--- src/rtl/serial_subtractor_pkg.sv ---
// Shared definitions for the bit-serial subtractor: default widths and state encoding.
package serial_subtractor_pkg;

  localparam int unsigned ARITH_W     = 16;
  localparam int unsigned ARITH_CNT_W = 5;

  typedef enum logic [1:0] {
    ST_IDLE = 2'd0,
    ST_RUN  = 2'd1,
    ST_DONE = 2'd2
  } state_t;

endpackage

--- src/rtl/full_subtractor.sv ---
// One-bit full subtractor cell, the mirror of the full adder cell.
// Ports: A - B - Bin -> difference D, borrow-out Bout.
module full_subtractor (
  output logic Bout,
  output logic D,
  input  logic A,
  input  logic B,
  input  logic Bin
);

  assign D    = A ^ B ^ Bin;
  // Borrow when A is 0 and B is 1, or A equals B and a borrow is already owed.
  assign Bout = (~A & B) | (~(A ^ B) & Bin);

endmodule

--- src/rtl/serial_subtractor.sv ---
// Bit-serial A - B - Bin subtractor, one bit per clock, LSB first.
// Ports: clk, rst_n (sync, active-low); start/A/B/Bin request (sampled while ready);
//        ready, busy, done (one-cycle pulse), D difference, Bout final borrow.
// Optional: define SERIAL_SUBTRACTOR_OVF_EN to add V, the signed overflow flag.
module serial_subtractor
  import serial_subtractor_pkg::*;
#(
  parameter int unsigned WIDTH = ARITH_W,
  parameter int unsigned CNT_W = ARITH_CNT_W
) (
  input  logic             clk,
  input  logic             rst_n,
  input  logic             start,
  input  logic [WIDTH-1:0] A,
  input  logic [WIDTH-1:0] B,
  input  logic             Bin,
  output logic             ready,
  output logic             busy,
  output logic             done,
  output logic [WIDTH-1:0] D,
`ifdef SERIAL_SUBTRACTOR_OVF_EN
  output logic             V,
`endif
  output logic             Bout
);

  state_t             state_q;
  logic [WIDTH-1:0]   opa_q, opb_q, res_q;
  logic [WIDTH-1:0]   res_d;
  logic               borrow_q;
  logic [CNT_W-1:0]   cnt_q;
  logic               ready_q, busy_q, done_q, bout_q;
  logic [WIDTH-1:0]   d_q;
  logic               d_c, nb_c;
`ifdef SERIAL_SUBTRACTOR_OVF_EN
  logic               v_q;
`endif

  // Single subtractor cell working on the current LSBs.
  full_subtractor u_cell (
    .Bout (nb_c),
    .D    (d_c),
    .A    (opa_q[0]),
    .B    (opb_q[0]),
    .Bin  (borrow_q)
  );

  // Difference bits enter at the MSB so the LSB ends up at bit 0 after WIDTH shifts.
  assign res_d = {d_c, res_q[WIDTH-1:1]};

  // Control FSM and datapath; all outputs registered.
  always_ff @(posedge clk) begin
    if (!rst_n) begin
      state_q  <= ST_IDLE;
      opa_q    <= '0;
      opb_q    <= '0;
      res_q    <= '0;
      borrow_q <= 1'b0;
      cnt_q    <= '0;
      ready_q  <= 1'b1;
      busy_q   <= 1'b0;
      done_q   <= 1'b0;
      d_q      <= '0;
      bout_q   <= 1'b0;
`ifdef SERIAL_SUBTRACTOR_OVF_EN
      v_q      <= 1'b0;
`endif
    end else begin
      done_q <= 1'b0;
      case (state_q)
        ST_IDLE, ST_DONE: begin
          if (start) begin
            opa_q    <= A;
            opb_q    <= B;
            borrow_q <= Bin;
            cnt_q    <= '0;
            state_q  <= ST_RUN;
            ready_q  <= 1'b0;
            busy_q   <= 1'b1;
          end else begin
            state_q  <= ST_IDLE;
          end
        end
        ST_RUN: begin
          opa_q    <= opa_q >> 1;
          opb_q    <= opb_q >> 1;
          res_q    <= res_d;
          borrow_q <= nb_c;
          cnt_q    <= cnt_q + CNT_W'(1);
          if (cnt_q == CNT_W'(WIDTH - 1)) begin
            state_q <= ST_DONE;
            ready_q <= 1'b1;
            busy_q  <= 1'b0;
            done_q  <= 1'b1;
            d_q     <= res_d;
            bout_q  <= nb_c;
`ifdef SERIAL_SUBTRACTOR_OVF_EN
            // Borrow into the MSB differs from borrow out of it on signed overflow.
            v_q     <= borrow_q ^ nb_c;
`endif
          end
        end
        default: begin
          state_q <= ST_IDLE;
          ready_q <= 1'b1;
          busy_q  <= 1'b0;
        end
      endcase
    end
  end

  assign ready = ready_q;
  assign busy  = busy_q;
  assign done  = done_q;
  assign D     = d_q;
  assign Bout  = bout_q;
`ifdef SERIAL_SUBTRACTOR_OVF_EN
  assign V     = v_q;
`endif

endmodule

--- config.mk ---
export PLATFORM = asap7
export DESIGN_NAME = serial_subtractor
export DESIGN_NICKNAME = d
export VERILOG_FILES = /design/src/rtl/serial_subtractor_pkg.sv /design/src/rtl/full_subtractor.sv /design/src/rtl/serial_subtractor.sv
export SDC_FILE = /design/constraint.sdc
export NUM_CORES = 1
export LEC_CHECK = 0
export BUFFER_PORTS_ARGS = -buffer_cell BUFx2_ASAP7_75t_R
export CORE_MARGIN = 1
export CORE_UTILIZATION = 57
export CORNER = BC
export CTS_CLUSTER_SIZE = 40
export DETAILED_ROUTE_END_ITERATION = 10
export GPL_TIMING_DRIVEN = 0
export PLACE_DENSITY = 0.86
export SETUP_SLACK_MARGIN = 40.0
export SLEW_MARGIN = 25
export SYNTH_ARGS = -nofsm -noshare
export SYNTH_HDL_FRONTEND = slang
export SYNTH_HIERARCHICAL = 1
export SYNTH_MINIMUM_KEEP_SIZE = 0
export SYNTH_SLANG_ARGS = --single-unit
--- constraint.sdc ---
# times in ps, capacitances in fF
create_clock -name clk -period 220 [get_ports clk]
set_clock_uncertainty 20 [all_clocks]
set_input_delay 44 -clock clk [delete_from_list [all_inputs] [get_ports clk]]
set_output_delay 44 -clock clk [all_outputs]
set_load 10 [all_outputs]
# Word-level counts from Yosys, hierarchy flattened

Index checks and enable logic that the tools add are counted.

Div/mod/pow operators: 0
$add $sub $neg: 1
Multiply operators: 0
Equality and inequality tests: 5
Reductions and logical operators: 7
Bitwise gates (word level): 7
Shifts and indexed selects: 0
$lt $le $gt $ge: 0
Mux-type cells: 18

Operators with widths:

| kind                                           | count |
|---|---|
| one-hot mux 16 bit (2 select lines)            | 2 |
| two-way mux 16 bit                             | 2 |
| one-hot mux 5 bit (2 select lines)             | 1 |
| AND reduction 2 bit                            | 4 |
| two-way mux 1 bit                              | 7 |
| one-hot mux 1 bit (2 select lines)             | 3 |
| adder 5 x 1 -> 5 bit (second input constant)   | 1 |
| == test 5 x 4 -> 1 bit (second input constant) | 1 |
| two-way mux 5 bit                              | 1 |
| != test 2 bit (second input constant)          | 2 |
| one-hot mux 2 bit (2 select lines)             | 1 |
| AND 1 bit                                      | 2 |
| == test 2 x 1 -> 1 bit (second input constant) | 1 |
| == test 2 bit (second input constant)          | 1 |
| zero test 2 bit                                | 1 |
| two-way mux 2 bit                              | 1 |
| NOT 1 bit                                      | 2 |
| nonzero test 2 bit                             | 1 |
| OR reduction 2 bit                             | 1 |
| XOR 1 bit                                      | 2 |
| bitwise OR 1 bit                               | 1 |

Word-level logic and storage cells: 49
Memories kept: 0
Bits in registers: 76
Memory bits (writable): 0
Output and inout bits: 20
ROM bits: 0
Bits of input ports: 36
Bits in latches: 0

# Depth between registers and ports, before layout

Gate-level depths: netlist (run 1).

Depth after elaboration: 5
Depth in mapped cells: 7
Depth with buffers taken out: 7

# Hierarchy

The synthesis (run 1) kept the hierarchy.

By module, submodules not included:

| module            | area an instance (um^2) | times used | cells each | seq. area each (um^2) |
|---|---|---|---|---|
| serial_subtractor | 48.653                  | 1          | 358        | 21.870 |
| full_subtractor   | 0.350                   | 1          | 3          | 0.000 |

# Worst setup path before layout (run 1)

OpenSTA, ideal clock, no wires.

Path type: reg2reg
Start: register cnt_q[1]
End: register d_q[13], in the netlist D[13]
Data required time: 184.8 ps
Clock period less this slack: 199.5 ps
Setup time: 15.2 ps
Data arrival time: 164.3 ps
Setup slack: 20.5 ps
Stages on the path, launching flop included: 7
Buffers on the path: 2
Path through: DFFHQNx1 OR4x1 OR4x1 BUFx6f BUFx6f NAND2x1 OA211x2

Longest elaborated chain between the ends: 2

Ends and longest elaborated chain:

| item                                 | RTL line                | text |
|---|---|---|
| start: declaration                   | serial_subtractor.sv:31 | `logic [CNT_W-1:0] cnt_q;` |
| start signal: assignment             | serial_subtractor.sv:89 | `cnt_q <= cnt_q + CNT_W'(1);` |
| == test 5 x 4 -> 1 bit               | serial_subtractor.sv:90 | `if (cnt_q == CNT_W'(WIDTH - 1)) begin` |
| AND reduction 2 bit (no source line) | n/a                     |  |
| end signal: assignment               | serial_subtractor.sv:95 | `d_q <= res_d;` |
| end: declaration                     | serial_subtractor.sv:33 | `logic [WIDTH-1:0] d_q;` |

Every way passes these cells.
A chain may end at the register's enable or synchronous reset.

# Final worst setup path (run 1)

Start: register cnt_q[1]
End: register d_q[11], in the netlist D[11]

The elaborated chain is that of the path after synthesis.

==> results.toml, run 1 <==
[setup_path]
cp_max_fo = 7
critPathKind = "reg2reg"
endpoint_kind = "flip-flop"
startpoint = "cnt_q[1]$_SDFFE_PN0P_"
reg2reg_to = "D[11]$_SDFFE_PN0P_"
critPathCapture = "D[11]$_SDFFE_PN0P_"
worst_ep_required_time_ps = 243
r2r_start = "cnt_q[1]$_SDFFE_PN0P_"
arrival_ps = 218
start_kind = "flip-flop"
r2r_slack_ps = 24
reg2regPathDepth = 6

[place]
placedCellCount = 483
routabilityCongestion = 0.532
dp_hpwl_um = 625
io_buffer_count = 54

[drt]
routedWlPerCell_um = 1.85
vias_per_cell = 6.88
routed_wl_um = 1060
remaining_drc_errors = 0
vias = 3940
drtIter0Drc = 49
final_antenna_net_count = 0
drtPass1Iterations = 5

[grt]
grt_max_degree = 16
grt_overflow = 0
grt_pass1_wl_um = 1610
gr-usage-all-layers = 0.0999
grt_pass1_vias = 3592

[layout]
multi_input_area_um2 = 22.5
fillers = 322
layout.cells.non_filler = 573
area_growth_pct = 35.1
antenna_cells = 0
ff_latch_area_um2 = 21.9
drive_gt1_frac = 0.529
final_util = 0.781
final_common_cell = "BUFx2"
layout.nets = 537
final_cell_mix = "87 x BUFx2, 73 x DFFHQNx1, 54 x INVx1"

[synth]
seq_area_frac_synth = 0.446
synth_cell_types = 26
async_reset_ff_frac = 0
synth_seq_cells = 75
ys_warn_count = 33
postSynthAreaPerCell_um2 = 0.136
synth_cells = 361
ys.flop_type = "DFFHQNx1"
synth_area_um2 = 49.0
synthesis.nets = 398

[hold_path]
worstHoldPathType = "in2reg"

[cts]
cts-buffers-inserted = 9
cts_sinks = 75
ctsRootBufferMaster = "BUFx2"
htree_levels = 3
cts_buffer_depth = 2
cts_tree = "built"
cts.clk_slew.worst_paths_ps = 32
insertion_delay_ps = 51

[floorplan]
start_util = 0.578
dieArea_um2 = 127
coreArea_um2 = 84.8
ios = 56
die_x_um = 11.3
fp.dieH_um = 11.3
rows = 34

[outcome]
status = "finished, final reports clean"

[sta]
drv_slew = 0
setup_violations = 0
finalCritPeriodShare = 0.890
tightest_slew_ps = 41.1
fin_crit_ps = 196
fin_tns_setup_ps = 0
hold_viol = 0
relSlewSlack = 0.872
rsz0062_at_grt = "true"
fmax_ghz = 5.11

[power_and_ir_drop]
p_per_area_mw_per_mm2 = 19900
vdd_drop_max_mv = 6.33
p_leak_nw = 45.2

[flow_run]
cap_violations = 0
==> per-stage QoR <==
stage | power (mW) | setup WS (ps) | hold WS, ps | instance area, um^2
final | 1.32 | 24.1 | 2.72 | 66.2
after global routing | 1.34 | 23.7 | 1.89 | 66.2
after CTS | 1.28 | 28.1 | 0.0324 | 63.8
after detailed placement | 0.857 | 13.9 | 20.5 | 55.0
after global placement | 0.853 | 13.8 | 20.4 | 55.0
after floorplan | 0.818 | 21.7 | 19.0 | 49.1
==> cell usage after synthesis (2+ instances only) <==
cell       n  area share
DFFHQNx1  75        0.45
INVx1     57       0.051
NAND2x1   39       0.070
OA211x2   34       0.081
OA21x2    30       0.062
AO21x1    23       0.041
BUFx2     23       0.034
AOI221x1  20       0.083
AO32x1    13       0.031
AND2x2    12       0.021
AND3x1     7       0.012
OR3x1      5      0.0089
NOR2x1     4      0.0071
BUFx6f     3      0.0089
BUFx3      2      0.0036
INVx3      2      0.0030
OR2x2      2      0.0036
OR4x1      2      0.0042
==> worst min-delay path by stage <==
stage                                      from                    end  depth (start not counted)  slack [ps]
after detailed placement  opb_q[2]$_SDFFE_PN0P_  opb_q[2]$_SDFFE_PN0P_                          1          21
after global routing                        Bin  borrow_q$_SDFFE_PN0P_                          3           2
after CTS                                  B[1]  opb_q[1]$_SDFFE_PN0P_                          3        0.03
after global placement    opb_q[2]$_SDFFE_PN0P_  opb_q[2]$_SDFFE_PN0P_                          1          20
after floorplan           opb_q[2]$_SDFFE_PN0P_  opb_q[2]$_SDFFE_PN0P_                          1          19
final                                      A[1]  opa_q[1]$_SDFFE_PN0P_                          4           3
==> state kept, by name, indices dropped and copies added (netlist names), 2 cells and up <==
register / flops
opb_q: 16
cnt_q: 5
D: 16
state_q: 2
res_q: 15
opa_q: 16
==> cell type report <==
| class | instances | share of cell area |
|---|---|---|
| multi-input combinational | 198 | 0.339 |
| sequential | 75 | 0.331 |
| timing repair buffer | 128 | 0.177 |
| buffer | 29 | 0.0443 |
| inverter | 59 | 0.0407 |
| tap | 68 | 0.0299 |
| clock buffer | 11 | 0.0231 |
| clock inverter | 5 | 0.0145 |
==> layer usage <==
metal | track usage | routed length (um) | up-vias
M7 | 0 | 0 | -
M6 | 0 | 0 | 0
M5 | 0.0426 | 50 | 0
M4 | 0.0262 | 112 | 51
M3 | 0.205 | 531 | 306
M2 | 0.214 | 366 | 2061
M1 | - | - | 1522
==> power by group <==
part	leakage, nW	internal, mW	switching, mW
sequential	12.2	0.572	0.0225
clock	1.75	0.199	0.221
combinational	31.2	0.157	0.146
total	45.2	0.928	0.389
==> kinds of logic after synthesis <==
| logic type | Yosys count | share of synthesized area |
|---|---|---|
| AND/OR/NAND/NOR | 72 | 0.131 |
| AO/OA/AOI/OAI | 125 | 0.313 |
| adder cells (fa/ha/maj) | 1 | 0.00417 |
| flip-flops | 75 | 0.446 |
| buffers and inverters | 88 | 0.106 |
==> worst max-delay path: stages, from the launching register on <==
cell and delay [ps]:
DFFHQNx2 48, OR4x1 28, OR4x1 27, BUFx6f 17, BUFx6f 17, NAND2x1 7
OA211x2 19
==> timing repair <==
item	in CTS	in global routing
gates cloned	4	2
pin swaps	8	15
endpoints found under the hold margin	23	5
hold buffers	23	5
setup endpoints to repair	76	79
setup buffers	27	13
gates resized for setup	77	20
Power figures use the tool's default switching activity.
==> inputs of run 2 (changes only) <==
--- a/config.mk
+++ b/config.mk
@@ -5,12 +5,12 @@
 export SDC_FILE = /design/constraint.sdc
 export NUM_CORES = 1
 export LEC_CHECK = 0
-export BUFFER_PORTS_ARGS = -buffer_cell BUFx2_ASAP7_75t_R
 export CORE_MARGIN = 1
-export CORE_UTILIZATION = 57
+export CORE_UTILIZATION = 63
 export CORNER = BC
 export CTS_CLUSTER_SIZE = 40
 export DETAILED_ROUTE_END_ITERATION = 10
+export DONT_BUFFER_PORTS = 1
 export GPL_TIMING_DRIVEN = 0
 export PLACE_DENSITY = 0.86
 export SETUP_SLACK_MARGIN = 40.0
==> results.toml, run 2 (same netlist as run 1, synthesis figures left out) <==
[outcome]
status = "finished, final reports clean"

[grt]
grt_pass1_vias = 3536
grt_overflow = 0
gr-usage-all-layers = 0.111
grt_max_degree = 15
grt_pass1_wl_um = 1620

[drt]
final_antenna_net_count = 0
drtPass1Iterations = 4
drtIter0Drc = 98
routedWlPerCell_um = 2.08
vias = 3916
remaining_drc_errors = 0
routed_wl_um = 1120
vias_per_cell = 7.24

[floorplan]
coreArea_um2 = 75.6
ios = 56
fp.dieH_um = 10.8
dieArea_um2 = 117
rows = 32
start_util = 0.648
die_x_um = 10.8

[setup_path]
cp.depth = 6
worst_ep_required_time_ps = 241
cp_num_buf_inv = 2
crit_family = "simple AND/OR/NAND/NOR gates"
reg2reg_to = "D[4]$_SDFFE_PN0P_"
r2r_slack_ps = 20
arrival_ps = 221
r2r_start = "cnt_q[3]$_SDFFE_PN0P_"
endpoint_kind = "flip-flop"
start_kind = "flip-flop"
critPathKind = "reg2reg"
critPathCapture = "D[4]$_SDFFE_PN0P_"
cp_slowest_cell = "DFFHQNx1"
critical-path-max-stage-delay_ps = 46
cp_max_fo = 7
reg2regPathDepth = 6
cp_cell_sequence = "OR4x1, OR4x1, BUFx6f, BUFx6f, NAND2x1, OA211x2"
startpoint = "cnt_q[3]$_SDFFE_PN0P_"

[cts]
cts_buffer_depth = 2
cts.clk_slew.worst_paths_ps = 33
cts_tree = "built"
htree_levels = 3
insertion_delay_ps = 50
ctsRootBufferMaster = "BUFx2"
cts_sinks = 75
cts-buffers-inserted = 9

[power_and_ir_drop]
power.internal_uw = 871
p_leak_nw = 40.9
switching_share = 0.304
p_sw_uw = 381
power_mw = 1.25
combPwrFrac = 0.241
pwr-share-seq = 0.475
power_frac_clock = 0.284
p_per_area_mw_per_mm2 = 20100
vdd_drop_max_mv = 6.97

[sta]
setup_violations = 0
fin_tns_setup_ps = 0
hold_ws_ps = 3.32
rsz0062_at_grt = "true"
finalCritPeriodShare = 0.911
drv_slew = 0
tightest_slew_ps = 40.8
relSlewSlack = 0.873
hold_viol = 0
fin_crit_ps = 200
fmax_ghz = 4.99

[layout]
area_growth_pct = 27.4
layout.nets = 509
final_util = 0.826
final_cell_mix = "84 x BUFx2, 73 x DFFHQNx1, 37 x BUFx3"
design_area_um2 = 62.4
drive_gt1_frac = 0.537
final_common_cell = "BUFx2"
antenna_cells = 0
fillers = 287

[place]
dp_hpwl_um = 635
routabilityCongestion = 0.538
place_area_um2 = 51.0
io_buffer_count = 0

[hold_path]
holdPathStages = 4
worstHoldPathType = "in2reg"

[flow_run]
cap_violations = 0
## run 2: through the flow
stage	std cells	setup WS, ps
2_1_floorplan	361	21.7
3_3_place_gp	425	12.6
3_5_place_dp	425	11.8
4_1_cts	523	26.4
5_1_grt	541	17.1
6_report	541	19.6
## run 2: worst min path at each step
stage | start | end | slack, ps
3_5_place_dp | opb_q[2]$_SDFFE_PN0P_ | opb_q[2]$_SDFFE_PN0P_ | 21
2_1_floorplan | opb_q[2]$_SDFFE_PN0P_ | opb_q[2]$_SDFFE_PN0P_ | 19
5_1_grt | rst_n | state_q[0]$_SDFFE_PN0P_ | 0.8
4_1_cts | B[15] | opb_q[15]$_SDFFE_PN0P_ | 0.9
6_report | A[14] | opa_q[14]$_SDFFE_PN0P_ | 3
3_3_place_gp | opb_q[2]$_SDFFE_PN0P_ | opb_q[2]$_SDFFE_PN0P_ | 20
## run 2: layout make-up
cell class	instances	area, um^2	area share
Clock buffer	11	1.21	0.0194
Clock inverter	5	0.510	0.00818
Buffer	29	3.08	0.0493
Tap cell	64	1.87	0.0299
Multi-Input combinational cell	198	22.3	0.357
Sequential cell	75	21.9	0.351
Inverter	59	3.24	0.0519
Timing Repair Buffer	100	8.31	0.133
## run 2: power by group through the flow
stage                     sequential [mW]  clock [mW]  combinational [mW]
after floorplan                     0.611           0               0.207
after global placement              0.613           0               0.223
after detailed placement            0.614           0               0.226
after CTS                           0.594       0.352               0.271
after global routing                0.597       0.369               0.310
final                               0.595       0.355               0.302
## run 2: per-layer routing
metal	up-vias	wire length [um]	track usage
M1	1466	-	-
M2	2067	364	0.229
M3	328	587	0.232
M4	55	129	0.0349
M5	0	42	0.0433
M6	0	0	0
M7	-	0	0
## run 2: timing repair
| action | in CTS | in global routing |
|---|---|---|
| pin swaps | 12 | 12 |
| resized for setup | 59 | 21 |
| cloned | 3 | 2 |
| hold endpoints to repair | 36 | 5 |
| setup buffers | 23 | 11 |
| hold buffers | 56 | 5 |
| setup endpoints to repair | 76 | 86 |
## run 2: worst reg2reg max path, delay by kind of cell (launching register included)
kind / cells / stage delay, ps
AOI/OAI and AO/OA: 1 / 20
buffers and inverters: 2 / 39
and+or+nand+nor: 3 / 68
DFF: 1 / 46
==> inputs of run 3 (changes only) <==
--- a/config.mk
+++ b/config.mk
@@ -17,6 +17,4 @@
 export SLEW_MARGIN = 25
 export SYNTH_ARGS = -nofsm -noshare
 export SYNTH_HDL_FRONTEND = slang
-export SYNTH_HIERARCHICAL = 1
-export SYNTH_MINIMUM_KEEP_SIZE = 0
 export SYNTH_SLANG_ARGS = --single-unit
==> results.toml, run 3 <==
[outcome]
status = "finished, final reports clean"

[drt]
vias = 3897
vias_per_cell = 7.26
routed_wl_um = 1130
final_antenna_net_count = 0
drtIter0Drc = 88
remaining_drc_errors = 0
drtPass1Iterations = 4
routedWlPerCell_um = 2.09

[synth]
yosys-top-cells-count = "75 x DFFHQNx1, 53 x INVx1, 45 x NAND2x1"
seq_area_frac_synth = 0.446
async_reset_ff_frac = 0
synthesis.nets = 393
synth_cells = 356
synth.top_cell.area_share = 0.446
ys_warn_count = 1
yosys.area.top_type = "DFFHQNx1"
ys.flop_type = "DFFHQNx1"
synth_area_um2 = 49.1
yosys-top-cells-area = "DFFHQNx1 45%, AOI221x1 10%, NAND2x1 8.0%, OA211x2 7.8%, OA21x2 6.0%"
synth_cell_types = 26
postSynthAreaPerCell_um2 = 0.138
yosysMostFrequentCell = "DFFHQNx1"
synth_seq_cells = 75

[setup_path]
endpoint_kind = "flip-flop"
cp_cell_sequence = "OR3x2, OR5x1, BUFx6f, BUFx12f, NAND2x1, OA211x2"
crit_family = "simple AND/OR/NAND/NOR gates"
critPathKind = "reg2reg"
cp_max_fo = 10
start_kind = "flip-flop"
critical-path-max-stage-delay_ps = 45
cp_slowest_cell = "DFFHQNx1"
worst_ep_required_time_ps = 239
cp_num_buf_inv = 2
arrival_ps = 221

[sta]
fin_tns_setup_ps = 0
drv_slew = 0
fin_crit_ps = 202
setup_violations = 0
relSlewSlack = 0.773
tightest_slew_ps = 72.7
fmax_ghz = 4.96
hold_viol = 0
rsz0062_at_grt = "true"
finalCritPeriodShare = 0.917

[cts]
cts.clk_slew.worst_paths_ps = 29
cts_sinks = 75
cts_buffer_depth = 2
ctsRootBufferMaster = "BUFx2"
insertion_delay_ps = 50
cts-buffers-inserted = 9
cts_tree = "built"
htree_levels = 3

[grt]
grt_max_degree = 14
grt_pass1_vias = 3481
grt_overflow = 0
grt_pass1_wl_um = 1580
gr-usage-all-layers = 0.107

[power_and_ir_drop]
power_mw = 1.31
pwr-share-seq = 0.457
p_per_area_mw_per_mm2 = 20700
power_frac_clock = 0.299
combPwrFrac = 0.244
vdd_drop_max_mv = 7.93
p_leak_nw = 42.0
switching_share = 0.288
power.internal_uw = 933
p_sw_uw = 377

[floorplan]
ios = 56
rows = 32
fp.dieH_um = 10.8
die_x_um = 10.8
start_util = 0.649
dieArea_um2 = 117
coreArea_um2 = 75.6

[layout]
final_cell_mix = "85 x BUFx2, 75 x DFFHQNx1, 41 x NAND2x1"
final_common_cell = "BUFx2"
fillers = 258
final_util = 0.838
layout.cells.non_filler = 537
antenna_cells = 0
area_growth_pct = 29.0
layout.nets = 505
drive_gt1_frac = 0.535

[place]
dp_hpwl_um = 598
io_buffer_count = 0
placedCellCount = 420
routabilityCongestion = 0.544

[hold_path]
worstHoldPathType = "in2reg"

[flow_run]
cap_violations = 0
-- run 3: final cells by class --
class | count | area (um^2) | area share
Clock buffer | 12 | 1.60 | 0.0253
Buffer | 31 | 4.02 | 0.0636
Tap cell | 64 | 1.87 | 0.0295
Timing Repair Buffer | 101 | 8.24 | 0.130
Multi-Input combinational cell | 196 | 22.4 | 0.354
Inverter | 54 | 3.00 | 0.0474
Sequential cell | 75 | 21.9 | 0.345
Clock inverter | 4 | 0.321 | 0.00507
-- run 3: worst paths after layout --
path,to,slack [ps],startpoint,cells past startpoint
hold reg to reg,opb_q[9]$_SDFFE_PN0P_,23,opb_q[9]$_SDFFE_PN0P_,1
hold / removal,opa_q[15]$_SDFFE_PN0P_,3,A[15],3
setup reg to reg,D[13]$_SDFFE_PN0P_,18,cnt_q[0]$_SDFFE_PN0P_,6
setup / recovery,D[13]$_SDFFE_PN0P_,18,cnt_q[0]$_SDFFE_PN0P_,6
-- run 3: kinds of logic after synthesis --
| kind of cell | Yosys count | synth area share |
|---|---|---|
| AND/OR/NAND/NOR | 74 | 0.136 |
| adder cells (fa/ha/maj) | 1 | 0.00416 |
| AO/OA/AOI/OAI | 121 | 0.312 |
| buffers and inverters | 85 | 0.103 |
| flip-flops | 75 | 0.446 |
-- run 3: worst register-to-register path, delay by kind of cell (launching register included) --
kind | cells | stage delay (ps)
DFF | 1 | 45
AOI/OAI and AO/OA | 1 | 20
buffers and inverters | 2 | 36
and+or+nand+nor | 3 | 72
-- run 3: power groups by stage --
stage | clock, mW | sequential (mW) | combinational (mW)
5_1_grt | 0.404 | 0.600 | 0.328
3_5_place_dp | 0 | 0.617 | 0.233
6_report | 0.392 | 0.599 | 0.319
2_1_floorplan | 0 | 0.614 | 0.214
3_3_place_gp | 0 | 0.616 | 0.230
4_1_cts | 0.387 | 0.597 | 0.285
-- run 3: metrics by stage --
| step | worst slack (ps) | area (um^2) | hold slack, ps |
|---|---|---|---|
| 3_3_place_gp | 15.8 | 51.2 | 17.3 |
| 2_1_floorplan | 24.8 | 49.4 | 16.0 |
| 4_1_cts | 17.7 | 60.1 | 1.10 |
| 3_5_place_dp | 13.3 | 51.2 | 17.4 |
| 6_report | 18.3 | 63.3 | 2.59 |
| 5_1_grt | 13.2 | 63.3 | -0.236 |
-- run 3: what timing repair did --
action,CTS,global route
endpoints found under the setup margin,85,81
hold endpoints to repair,37,1
hold buffers,61,1
cloned,2,4
gates resized for setup,59,23
pin swaps,5,6
setup buffers,12,21
-- run 3: per-layer routing --
metal / GRT usage / vias up / wire, um
M5: 0.0375 / 0 / 47
M6: 0 / 0 / 0
M2: 0.232 / 2097 / 392
M3: 0.214 / 304 / 565
M7: 0 / - / 0
M1: - / 1452 / -
M4: 0.0376 / 44 / 119
